## src/rtl/data_mem_pkg.sv

```systemverilog
// data_mem_pkg: shared state enum, default sizes and lane/offset/index helpers for data_mem_sync
package data_mem_pkg;
  localparam int DEF_DATA_WIDTH = 32;
  localparam int DEF_ADDR_WIDTH = 32;
  localparam int DEF_DEPTH = 64;
  typedef enum logic {CLEAR, READY} state_t;
  function automatic int lanes_of(input int dw);
    return dw / 8;
  endfunction
  function automatic int off_of(input int dw);
    return $clog2(dw / 8);
  endfunction
  function automatic int idx_of(input int depth);
    return $clog2(depth);
  endfunction
endpackage

```

## src/rtl/data_mem_sync_if.sv

```systemverilog
// data_mem_sync_if: request/response bundle; master = requester, slave = data_mem_sync
interface data_mem_sync_if import data_mem_pkg::*; #(
  parameter int DATA_WIDTH = DEF_DATA_WIDTH,
  parameter int ADDR_WIDTH = DEF_ADDR_WIDTH
);
  logic req_valid;
  logic req_ready;
  logic mem_write;
  logic mem_read;
  logic [ADDR_WIDTH-1:0] addr;
  logic [DATA_WIDTH-1:0] write_data;
  logic [DATA_WIDTH/8-1:0] byte_en;
  logic [DATA_WIDTH-1:0] read_data;
  logic read_valid;
  logic err;
  modport master(
    output req_valid, mem_write, mem_read, addr, write_data, byte_en,
    input req_ready, read_data, read_valid, err
  );
  modport slave(
    input req_valid, mem_write, mem_read, addr, write_data, byte_en,
    output req_ready, read_data, read_valid, err
  );
endinterface

```

## src/rtl/data_mem_clear_ctrl.sv

```systemverilog
// data_mem_clear_ctrl: post-reset clear FSM; ports clk, reset, ready (req_ready), clr_we/clr_idx (zeroing write)
module data_mem_clear_ctrl import data_mem_pkg::*; #(
  parameter int DEPTH = DEF_DEPTH
) (
  input  logic clk,
  input  logic reset,
  output logic ready,
  output logic clr_we,
  output logic [$clog2(DEPTH)-1:0] clr_idx
);
  localparam int IDX = idx_of(DEPTH);
  state_t state, state_nx;
  logic [IDX-1:0] cnt;
  always_ff @(posedge clk) begin
    if (reset) begin
      state <= CLEAR;
      cnt <= '0;
    end else begin
      state <= state_nx;
      cnt <= state == CLEAR ? cnt + 1'b1 : cnt;
    end
  end
  always_comb begin
    state_nx = state;
    state_nx = (state == CLEAR && cnt == IDX'(DEPTH - 1)) ? READY : state;
    ready = state == READY;
    clr_we = state == CLEAR;
    clr_idx = cnt;
  end
endmodule

```

## src/rtl/data_mem_sync.sv

```systemverilog
// data_mem_sync: cleared-on-reset data memory, 1-cycle reads, err on bad address; ports clk, reset, bus (slave); DATA_MEM_BYTE_WRITE_EN enables byte strobes
module data_mem_sync import data_mem_pkg::*; #(
  parameter int DATA_WIDTH = DEF_DATA_WIDTH,
  parameter int ADDR_WIDTH = DEF_ADDR_WIDTH,
  parameter int DEPTH = DEF_DEPTH
) (
  input logic clk,
  input logic reset,
  data_mem_sync_if.slave bus
);
  localparam int LANES = lanes_of(DATA_WIDTH);
  localparam int OFF = off_of(DATA_WIDTH);
  localparam int IDX = idx_of(DEPTH);
  logic [DATA_WIDTH-1:0] mem [DEPTH];
  logic ready, clr_we, acc, bad, good_rd, good_wr;
  logic [IDX-1:0] clr_idx, idx;
  logic [DATA_WIDTH-1:0] mask;
  data_mem_clear_ctrl #(.DEPTH(DEPTH)) u_clr (
    .clk(clk),
    .reset(reset),
    .ready(ready),
    .clr_we(clr_we),
    .clr_idx(clr_idx)
  );
  assign bus.req_ready = ready;
  always_comb begin
    acc = bus.req_valid & ready & (bus.mem_read | bus.mem_write);
    idx = bus.addr[OFF +: IDX];
    bad = ((bus.addr & ADDR_WIDTH'(LANES - 1)) != '0) | ((bus.addr >> (OFF + IDX)) != '0);
    good_rd = acc & ~bad & bus.mem_read;
    good_wr = acc & ~bad & bus.mem_write;
  end
`ifdef DATA_MEM_BYTE_WRITE_EN
  always_comb begin
    mask = '0;
    for (int i = 0; i < LANES; i++) mask[8*i +: 8] = {8{bus.byte_en[i]}};
  end
`else
  logic unused_be;
  assign unused_be = ^bus.byte_en;
  assign mask = '1;
`endif
  always_ff @(posedge clk) begin
    if (!reset && clr_we) mem[clr_idx] <= '0;
    else if (!reset && good_wr) mem[idx] <= (mem[idx] & ~mask) | (bus.write_data & mask);
  end
  always_ff @(posedge clk) begin
    if (reset) begin
      bus.read_data <= '0;
      bus.read_valid <= 1'b0;
      bus.err <= 1'b0;
    end else begin
      bus.read_valid <= good_rd;
      bus.err <= acc & bad;
      if (good_rd) bus.read_data <= mem[idx];
    end
  end
endmodule

```

## src/flat_wrapper.sv

```systemverilog
// flat-port wrapper written by rule: the top's interface ports become plain ports
module data_mem_sync_flat import data_mem_pkg::*;
#(
  parameter int DATA_WIDTH = DEF_DATA_WIDTH,
  parameter int ADDR_WIDTH = DEF_ADDR_WIDTH,
  parameter int DEPTH = DEF_DEPTH
)
  (clk, reset, bus_req_valid, bus_mem_write, bus_mem_read, bus_addr, bus_write_data, bus_byte_en, bus_req_ready, bus_read_data, bus_read_valid, bus_err);
  data_mem_sync_if #(.DATA_WIDTH(DATA_WIDTH), .ADDR_WIDTH(ADDR_WIDTH)) bus_i ();
  input logic clk;
  input logic reset;
  input wire logic [$bits(bus_i.req_valid)-1:0] bus_req_valid;
  input wire logic [$bits(bus_i.mem_write)-1:0] bus_mem_write;
  input wire logic [$bits(bus_i.mem_read)-1:0] bus_mem_read;
  input wire logic [$bits(bus_i.addr)-1:0] bus_addr;
  input wire logic [$bits(bus_i.write_data)-1:0] bus_write_data;
  input wire logic [$bits(bus_i.byte_en)-1:0] bus_byte_en;
  output wire logic [$bits(bus_i.req_ready)-1:0] bus_req_ready;
  output wire logic [$bits(bus_i.read_data)-1:0] bus_read_data;
  output wire logic [$bits(bus_i.read_valid)-1:0] bus_read_valid;
  output wire logic [$bits(bus_i.err)-1:0] bus_err;
  assign bus_i.req_valid = bus_req_valid;
  assign bus_i.mem_write = bus_mem_write;
  assign bus_i.mem_read = bus_mem_read;
  assign bus_i.addr = bus_addr;
  assign bus_i.write_data = bus_write_data;
  assign bus_i.byte_en = bus_byte_en;
  assign bus_req_ready = bus_i.req_ready;
  assign bus_read_data = bus_i.read_data;
  assign bus_read_valid = bus_i.read_valid;
  assign bus_err = bus_i.err;
  data_mem_sync #(.DATA_WIDTH(DATA_WIDTH), .ADDR_WIDTH(ADDR_WIDTH), .DEPTH(DEPTH)) u_core (.clk(clk), .reset(reset), .bus(bus_i));
endmodule
```

## config.mk

```make
export PLATFORM = ihp-sg13g2
export DESIGN_NAME = data_mem_sync_flat
export DESIGN_NICKNAME = d
export VERILOG_FILES = /design/src/rtl/data_mem_pkg.sv /design/src/rtl/data_mem_sync_if.sv /design/src/rtl/data_mem_clear_ctrl.sv /design/src/rtl/data_mem_sync.sv /design/src/flat_wrapper.sv
export SDC_FILE = /design/constraint.sdc
export NUM_CORES = 2
export LEC_CHECK = 0
export BUFFER_PORTS_ARGS = -buffer_cell sg13g2_buf_2
export CAP_MARGIN = 20
export CORE_UTILIZATION = 60
export DETAILED_ROUTE_END_ITERATION = 8
export GPL_TIMING_DRIVEN = 0
export PLACE_DENSITY = 0.8
export SLEW_MARGIN = 5
export SYNTH_ARGS = -nofsm -noshare
export SYNTH_HDL_FRONTEND = slang
export SYNTH_HIERARCHICAL = 1
export SYNTH_SLANG_ARGS = --single-unit
```

## constraint.sdc

```tcl
create_clock -name clk -period 2.41 [get_ports clk]
set_input_delay 0.1205 -clock clk [delete_from_list [all_inputs] [get_ports clk]]
set_output_delay 0.1205 -clock clk [all_outputs]
set_load 0.1 [all_outputs]
```

Yosys cells after proc, flatten, opt, wreduce, memory -nomap -nowiden
Memory sizes are Yosys's and may differ from the RTL's. A register that Yosys moved wholly into a read port is not among the register bits.
Index checks and enable logic that the tools add are counted.
{ "totals": {"reg_bits": 9, "ramBits": 2048, "in_bits": 73, "output_inout_bits": 35, "memories": 1} }
{ "memory_table": {"columns": ["memory", "words", "word_bits", "read_ports", "rd_ports_with_merged_regs", "write_ports", "line_no", "text"], "rows": [
  ["u_core.mem", 64, 32, 1, 1, 1, "data_mem_sync.sv:14", "logic [DATA_WIDTH-1:0] mem [DEPTH];"]
]} }
{ "classes": {"addsub": 1, "n_eq_ne": 1, "muxes": 8, "bitwise_logic": 10, "reduce_logical": 7} }
{ "op_table": {"columns": ["operator", "count"], "rows": [
  ["$reduce_bool 32->1", 2],
  ["$mux 32", 1],
  ["$reduce_or 32->1", 1],
  ["$add 6x1->6 const B", 1],
  ["$and 1x1->1", 6],
  ["$eq 6x6->1 const B", 1],
  ["$mux 1", 6],
  ["$mux 6", 1],
  ["$logic_and 1x1->1", 3],
  ["$not 1->1", 2],
  ["$or 1x1->1", 2],
  ["$logic_not 1->1", 1]
]} }

Logic depth before layout (Yosys ltp)
{ "depth": {"depth_word": 11, "depth_mapped": 12, "ltp_nobuf": 7} }

Hierarchy
Netlist, hierarchy kept.
{ "modules_own_cells": {"columns": ["mod", "n_inst", "cells_each", "area_each_um2"], "rows": [
  ["data_mem_sync", 1, 6191, 179324.0],
  ["data_mem_clear_ctrl", 1, 34, 613.3]
]} }

Worst setup path after synthesis
No wires, ideal clock.
{ "synth_path": {"path_type": "reg-to-reg", "startpoint": "register u_core.u_clr.state (netlist: u_core/u_clr/ready)", "endpoint": "memory u_core/mem[25][9] (netlist bit)", "setup_time_ns": 0.122, "t_arrival_ns": 1.931, "required_ns": 2.288, "setup_slack_ns": 0.357, "path_stages_with_launch": 13, "path_cell_list": "dfrbpq_1 -> inv_1 -> or4_1 -> buf_1 -> nor3_2 -> buf_8 -> buf_8 -> mux2_1 -> buf_2 -> nor2_1 -> buf_4 -> buf_8 -> mux2_1"} }
{ "synth_between": {"word_cells_on_any_way": 16, "cone_classes": "mux (8); bitwise (5); reduce/logical (3)"} }
{ "synth_lines": {"columns": ["element", "line_no", "text"], "rows": [
  ["from (decl)", "data_mem_clear_ctrl.sv:12", "state_t state, state_nx;"],
  ["from (signal assigned)", "data_mem_clear_ctrl.sv:19", "state <= state_nx;"],
  ["$not 1->1 (*)", "data_mem_clear_ctrl.sv:27", "clr_we = state == CLEAR;"],
  ["net u_core.clr_we", "data_mem_sync.sv:15", "logic ready, clr_we, acc, bad, good_rd, good_wr;"],
  ["$logic_and 1x1->1 (*)", "data_mem_sync.sv:44", "if (!reset && clr_we) mem[clr_idx] <= '0;"],
  ["$mux 1", "data_mem_sync.sv:44", null],
  ["$mux 1 (not written as such)", "data_mem_sync.sv:45", "else if (!reset && good_wr) mem[idx] <= (mem[idx] & ~mask) | (bus.write_data & mask);"],
  ["$reduce_or 32->1 (no line)", null, null],
  ["$mux 32 (no line), or another cell as far along", null, null],
  ["to (decl)", "data_mem_sync.sv:14", null]
]} }
The timed path passes the listed nets; every way through them passes the cells marked *.

==> out/metrics.json <==
{
  "yosysSeqAreaShare": {"value": 56.9, "unit": "%"},
  "fin_crit_sh": {"value": 107, "unit": "%"},
  "power.total": {"value": 83500, "unit": "uW"},
  "crit_path_max_fanout": {"value": 8},
  "area_contributors_post_synth": {"value": "sg13g2_dfrbpq_1, sg13g2_mux2_1, sg13g2_mux4_1"},
  "antenna_violating_nets_post_route": {"value": 0},
  "yosys_most_used_dff": {"value": "sg13g2_dfrbpq_1"},
  "setup_ws": {"value": -0.181, "unit": "ns"},
  "holdCritPathClass": {"value": "in -> reg"},
  "drt_wl_total": {"value": 583000, "unit": "um"},
  "via_count": {"value": 67800},
  "tritoncts": {"value": "built"},
  "xor_and_xnor_area_share_after_synthesis": {"value": 0.0161, "unit": "%"},
  "power.static_leakage": {"value": 6.77, "unit": "uW"},
  "worst-endpoint-required": {"value": 2.72, "unit": "ns"},
  "place_hpwl": {"value": 454000, "unit": "um"},
  "cp_common_cell": {"value": "sg13g2_buf_4"},
  "largest_net_degree_at_the_start_of_global_routing": {"value": 17},
  "synth_mux_area_share": {"value": 33.7, "unit": "%"},
  "fin_worst_skew": {"value": 0.0174, "unit": "ns"},
  "finalHoldViolations": {"value": 0},
  "die_height": {"value": 583, "unit": "um"},
  "reg_clk_slew_reported_paths": {"value": 0.02, "unit": "ns"},
  "cells_along_the_critical_path": {"value": "buf_4 -> buf_4 -> buf_4 -> buf_2 -> buf_4 -> buf_4 -> buf_2 -> buf_4 -> buf_2 -> nor3_1 -> nor4_1 -> o21ai_1 -> o21ai_1"},
  "synthMostInstantiatedCell": {"value": "sg13g2_mux2_1"},
  "power_report.internal_total": {"value": 70200, "unit": "uW"},
  "post-route-drc-count": {"value": 0},
  "timing.critical_path.to_type": {"value": "flop"},
  "htree_levels": {"value": 6},
  "placeableCoreArea": {"value": 298000, "unit": "um2"},
  "timing.setup.critical_path_class": {"value": "in -> reg"},
  "ys.warnings.count": {"value": 5},
  "fraction_of_final_layout_cells_sized_beyond_drive_strength_1": {"value": 17.5, "unit": "%"},
  "routed_via_density": {"value": 7.20},
  "clockBufferDepth": {"value": 4},
  "timing.hold.worst_path_depth": {"value": 5},
  "antenna_found_initial": {"value": 16},
  "area_growth": {"value": 22.1, "unit": "%"},
  "failed_checks": {"value": "fanout limit, setup timing"},
  "start_util": {"value": 60.4, "unit": "%"},
  "floorplan.rows": {"value": 144},
  "timing.critical_path.slowest_cell_delay": {"value": 0.36, "unit": "ns"},
  "io_buffer_count": {"value": 97},
  "synth_cell_type_count": {"value": 37},
  "power.combinational.fraction": {"value": 4.2, "unit": "%"},
  "pwr_density_cell": {"value": 380, "unit": "nW/um2"},
  "switching_share": {"value": 15.9, "unit": "%"},
  "placement.setup.worst_slack": {"value": -2.23, "unit": "ns"},
  "timing.final.setup_violations": {"value": 61},
  "timing.max_slew.rel_slack": {"value": 58.7, "unit": "%"},
  "cts_num_sinks": {"value": 2089},
  "maximum_frequency_from_static_timing_analysis": {"value": 386, "unit": "MHz"},
  "synth-seq-cells": {"value": 2089},
  "cap_viol_max_count": {"value": 0},
  "postSynthAreaPerCell": {"value": 28.9, "unit": "um2"},
  "clock_latency": {"value": 0.46, "unit": "ns"},
  "cell_chosen_for_the_clock_root": {"value": "sg13g2_buf_16"},
  "timing.critical_path.slowest_stage_cell": {"value": "sg13g2_nor4_1"},
  "p_sw": {"value": 13300, "unit": "uW"},
  "worst_setup_path_start_kind": {"value": "primary input"},
  "grt_overflow": {"value": 0},
  "share_seq_of_total_power": {"value": 56.3, "unit": "%"},
  "power_frac_clock": {"value": 39.6, "unit": "%"},
  "post_synth_most_frequent_cells": {"value": "sg13g2_mux2_1, sg13g2_dfrbpq_1, sg13g2_mux4_1"},
  "layout.nets": {"value": 9475},
  "ff2ff_path_depth": {"value": 11},
  "netlist.area_leader.share": {"value": 56.9, "unit": "%"},
  "slew_violations": {"value": 0},
  "transition_time_at_the_pin_with_the_least_slew_margin": {"value": 1.04, "unit": "ns"},
  "nWellTaps": {"value": 0},
  "critPathArrivalTime": {"value": 2.90, "unit": "ns"},
  "hold-worst-slack": {"value": 0.122, "unit": "ns"},
  "pin_count": {"value": 108},
  "yosysTopAreaCell": {"value": "sg13g2_dfrbpq_1"},
  "die_area": {"value": 339000, "unit": "um2"},
  "synth-compound-area-share": {"value": 1.29, "unit": "%"},
  "die_width": {"value": 583, "unit": "um"},
  "min_period": {"value": 2.59, "unit": "ns"},
  "mappedNetlistArea": {"value": 180000, "unit": "um2"},
  "first_pass_iters": {"value": 5},
  "initialDrtViolationCount": {"value": 6783},
  "cts_made_buffers": {"value": 343},
  "synth_comb_area_leader": {"value": "multiplexers"},
  "grt_pass1_wl": {"value": 750000, "unit": "um"},
  "drv_fanout": {"value": 1},
  "detail_route.wl_per_cell": {"value": 61.9, "unit": "um"},
  "routabilityCongestion": {"value": 0.577},
  "synthCells": {"value": 6225},
  "status": {"value": "finished with violations"},
  "post-route-util": {"value": 73.7, "unit": "%"},
  "power.ir.vdd_worst": {"value": 8660, "unit": "uV"},
  "first_global_vias": {"value": 65500},
  "grt_use_total": {"value": 21.5, "unit": "%"},
  "synth_simple_gate_area_share": {"value": 2.02, "unit": "%"}
}
-- registers in the layout, indices dropped and copies added (netlist names) --
name	flops
u_core/bus.err	1
u_core/u_clr/ready	1
u_core/u_clr/clr_idx	6
u_core/bus.read_data	32
u_core/mem	2048
u_core/bus.read_valid	1
-- final cells by class --
class,instances,area [um2]
timing repair buffer,746,7870
clock inverter,1,5.44
multi-input combinational,3353,66600
buffer,760,11100
fill,10900,78200
sequential,2089,102000
inverter,20,111
clock buffer,362,16400
tie,2089,15200
antenna,1,5.44
-- power groups by stage --
stage	clock [uW]	sequential [uW]	combinational [uW]
floorplan	0	47400	1900
global placement	0	47400	3010
detailed placement	0	47400	3300
CTS	32600	47000	3300
global route	33800	47000	3530
finish	33000	47000	3480
-- cell families after synthesis --
kind of cell / after synthesis
simple gates: 394
compound gates: 228
other cells: 2
flops: 2089
xor+xnor: 2
buf+inv: 781
mux: 2729
-- worst max-delay path: cells and delay by family --
| family | cells | cell delay, ns |
|---|---|---|
| buf+inv | 9 | 1.99 |
| compound gates | 2 | 0.27 |
| simple gates | 2 | 0.48 |
-- placed cells by master, fill, tap and decap left out, types with 94 or more instances in the layout --
master           instances
sg13g2_o21ai_1          94
sg13g2_tiehi          2089
sg13g2_buf_8           275
sg13g2_dfrbpq_1       2088
sg13g2_buf_2           703
sg13g2_buf_1           268
sg13g2_mux4_1          557
sg13g2_mux2_1         2172
sg13g2_buf_16          373
sg13g2_buf_4           228
-- worst paths after layout --
kind / startpoint / endpoint / slack, ns
hold / removal: bus_write_data[4] / u_core/mem[5][4] / 0.12
setup / recovery: bus_addr[2] / u_core/bus.read_data[11] / -0.18
hold reg to reg: u_core/bus.read_data[6] / u_core/bus.read_data[6] / 0.31
setup reg to reg: u_core/u_clr/ready / u_core/bus.read_data[16] / -0.09
-- routing by layer --
layer	wire length (um)	share of wire, %	global-route usage (%)
Metal3	259000	44	35.3
Metal4	70600	12	6.21
Metal5	11900	2.0	1.08
Metal2	242000	41	44.6
-- what timing repair did --
action / 4_1_cts / 5_1_grt
setup buffers: 3 / 5
setup endpoints to repair: 2050 / 1453
hold buffers: 21 / 0
pin swaps: 3 / 12
resized for setup: 453 / 146
hold endpoints to repair: 28 / 0
gates cloned: 0 / 0
-- per-stage QoR --
stage	instances	cell area, um2	TNS (ns)
4_1_cts	9414	219000	-0.0436
5_1_grt	9421	220000	-0.00723
2_1_floorplan	8312	195000	0
3_3_place_gp	8409	196000	-7.73
6_report	9421	220000	-2.41
3_5_place_dp	9027	201000	-2086.48
(Power assumes the default switching activity.)
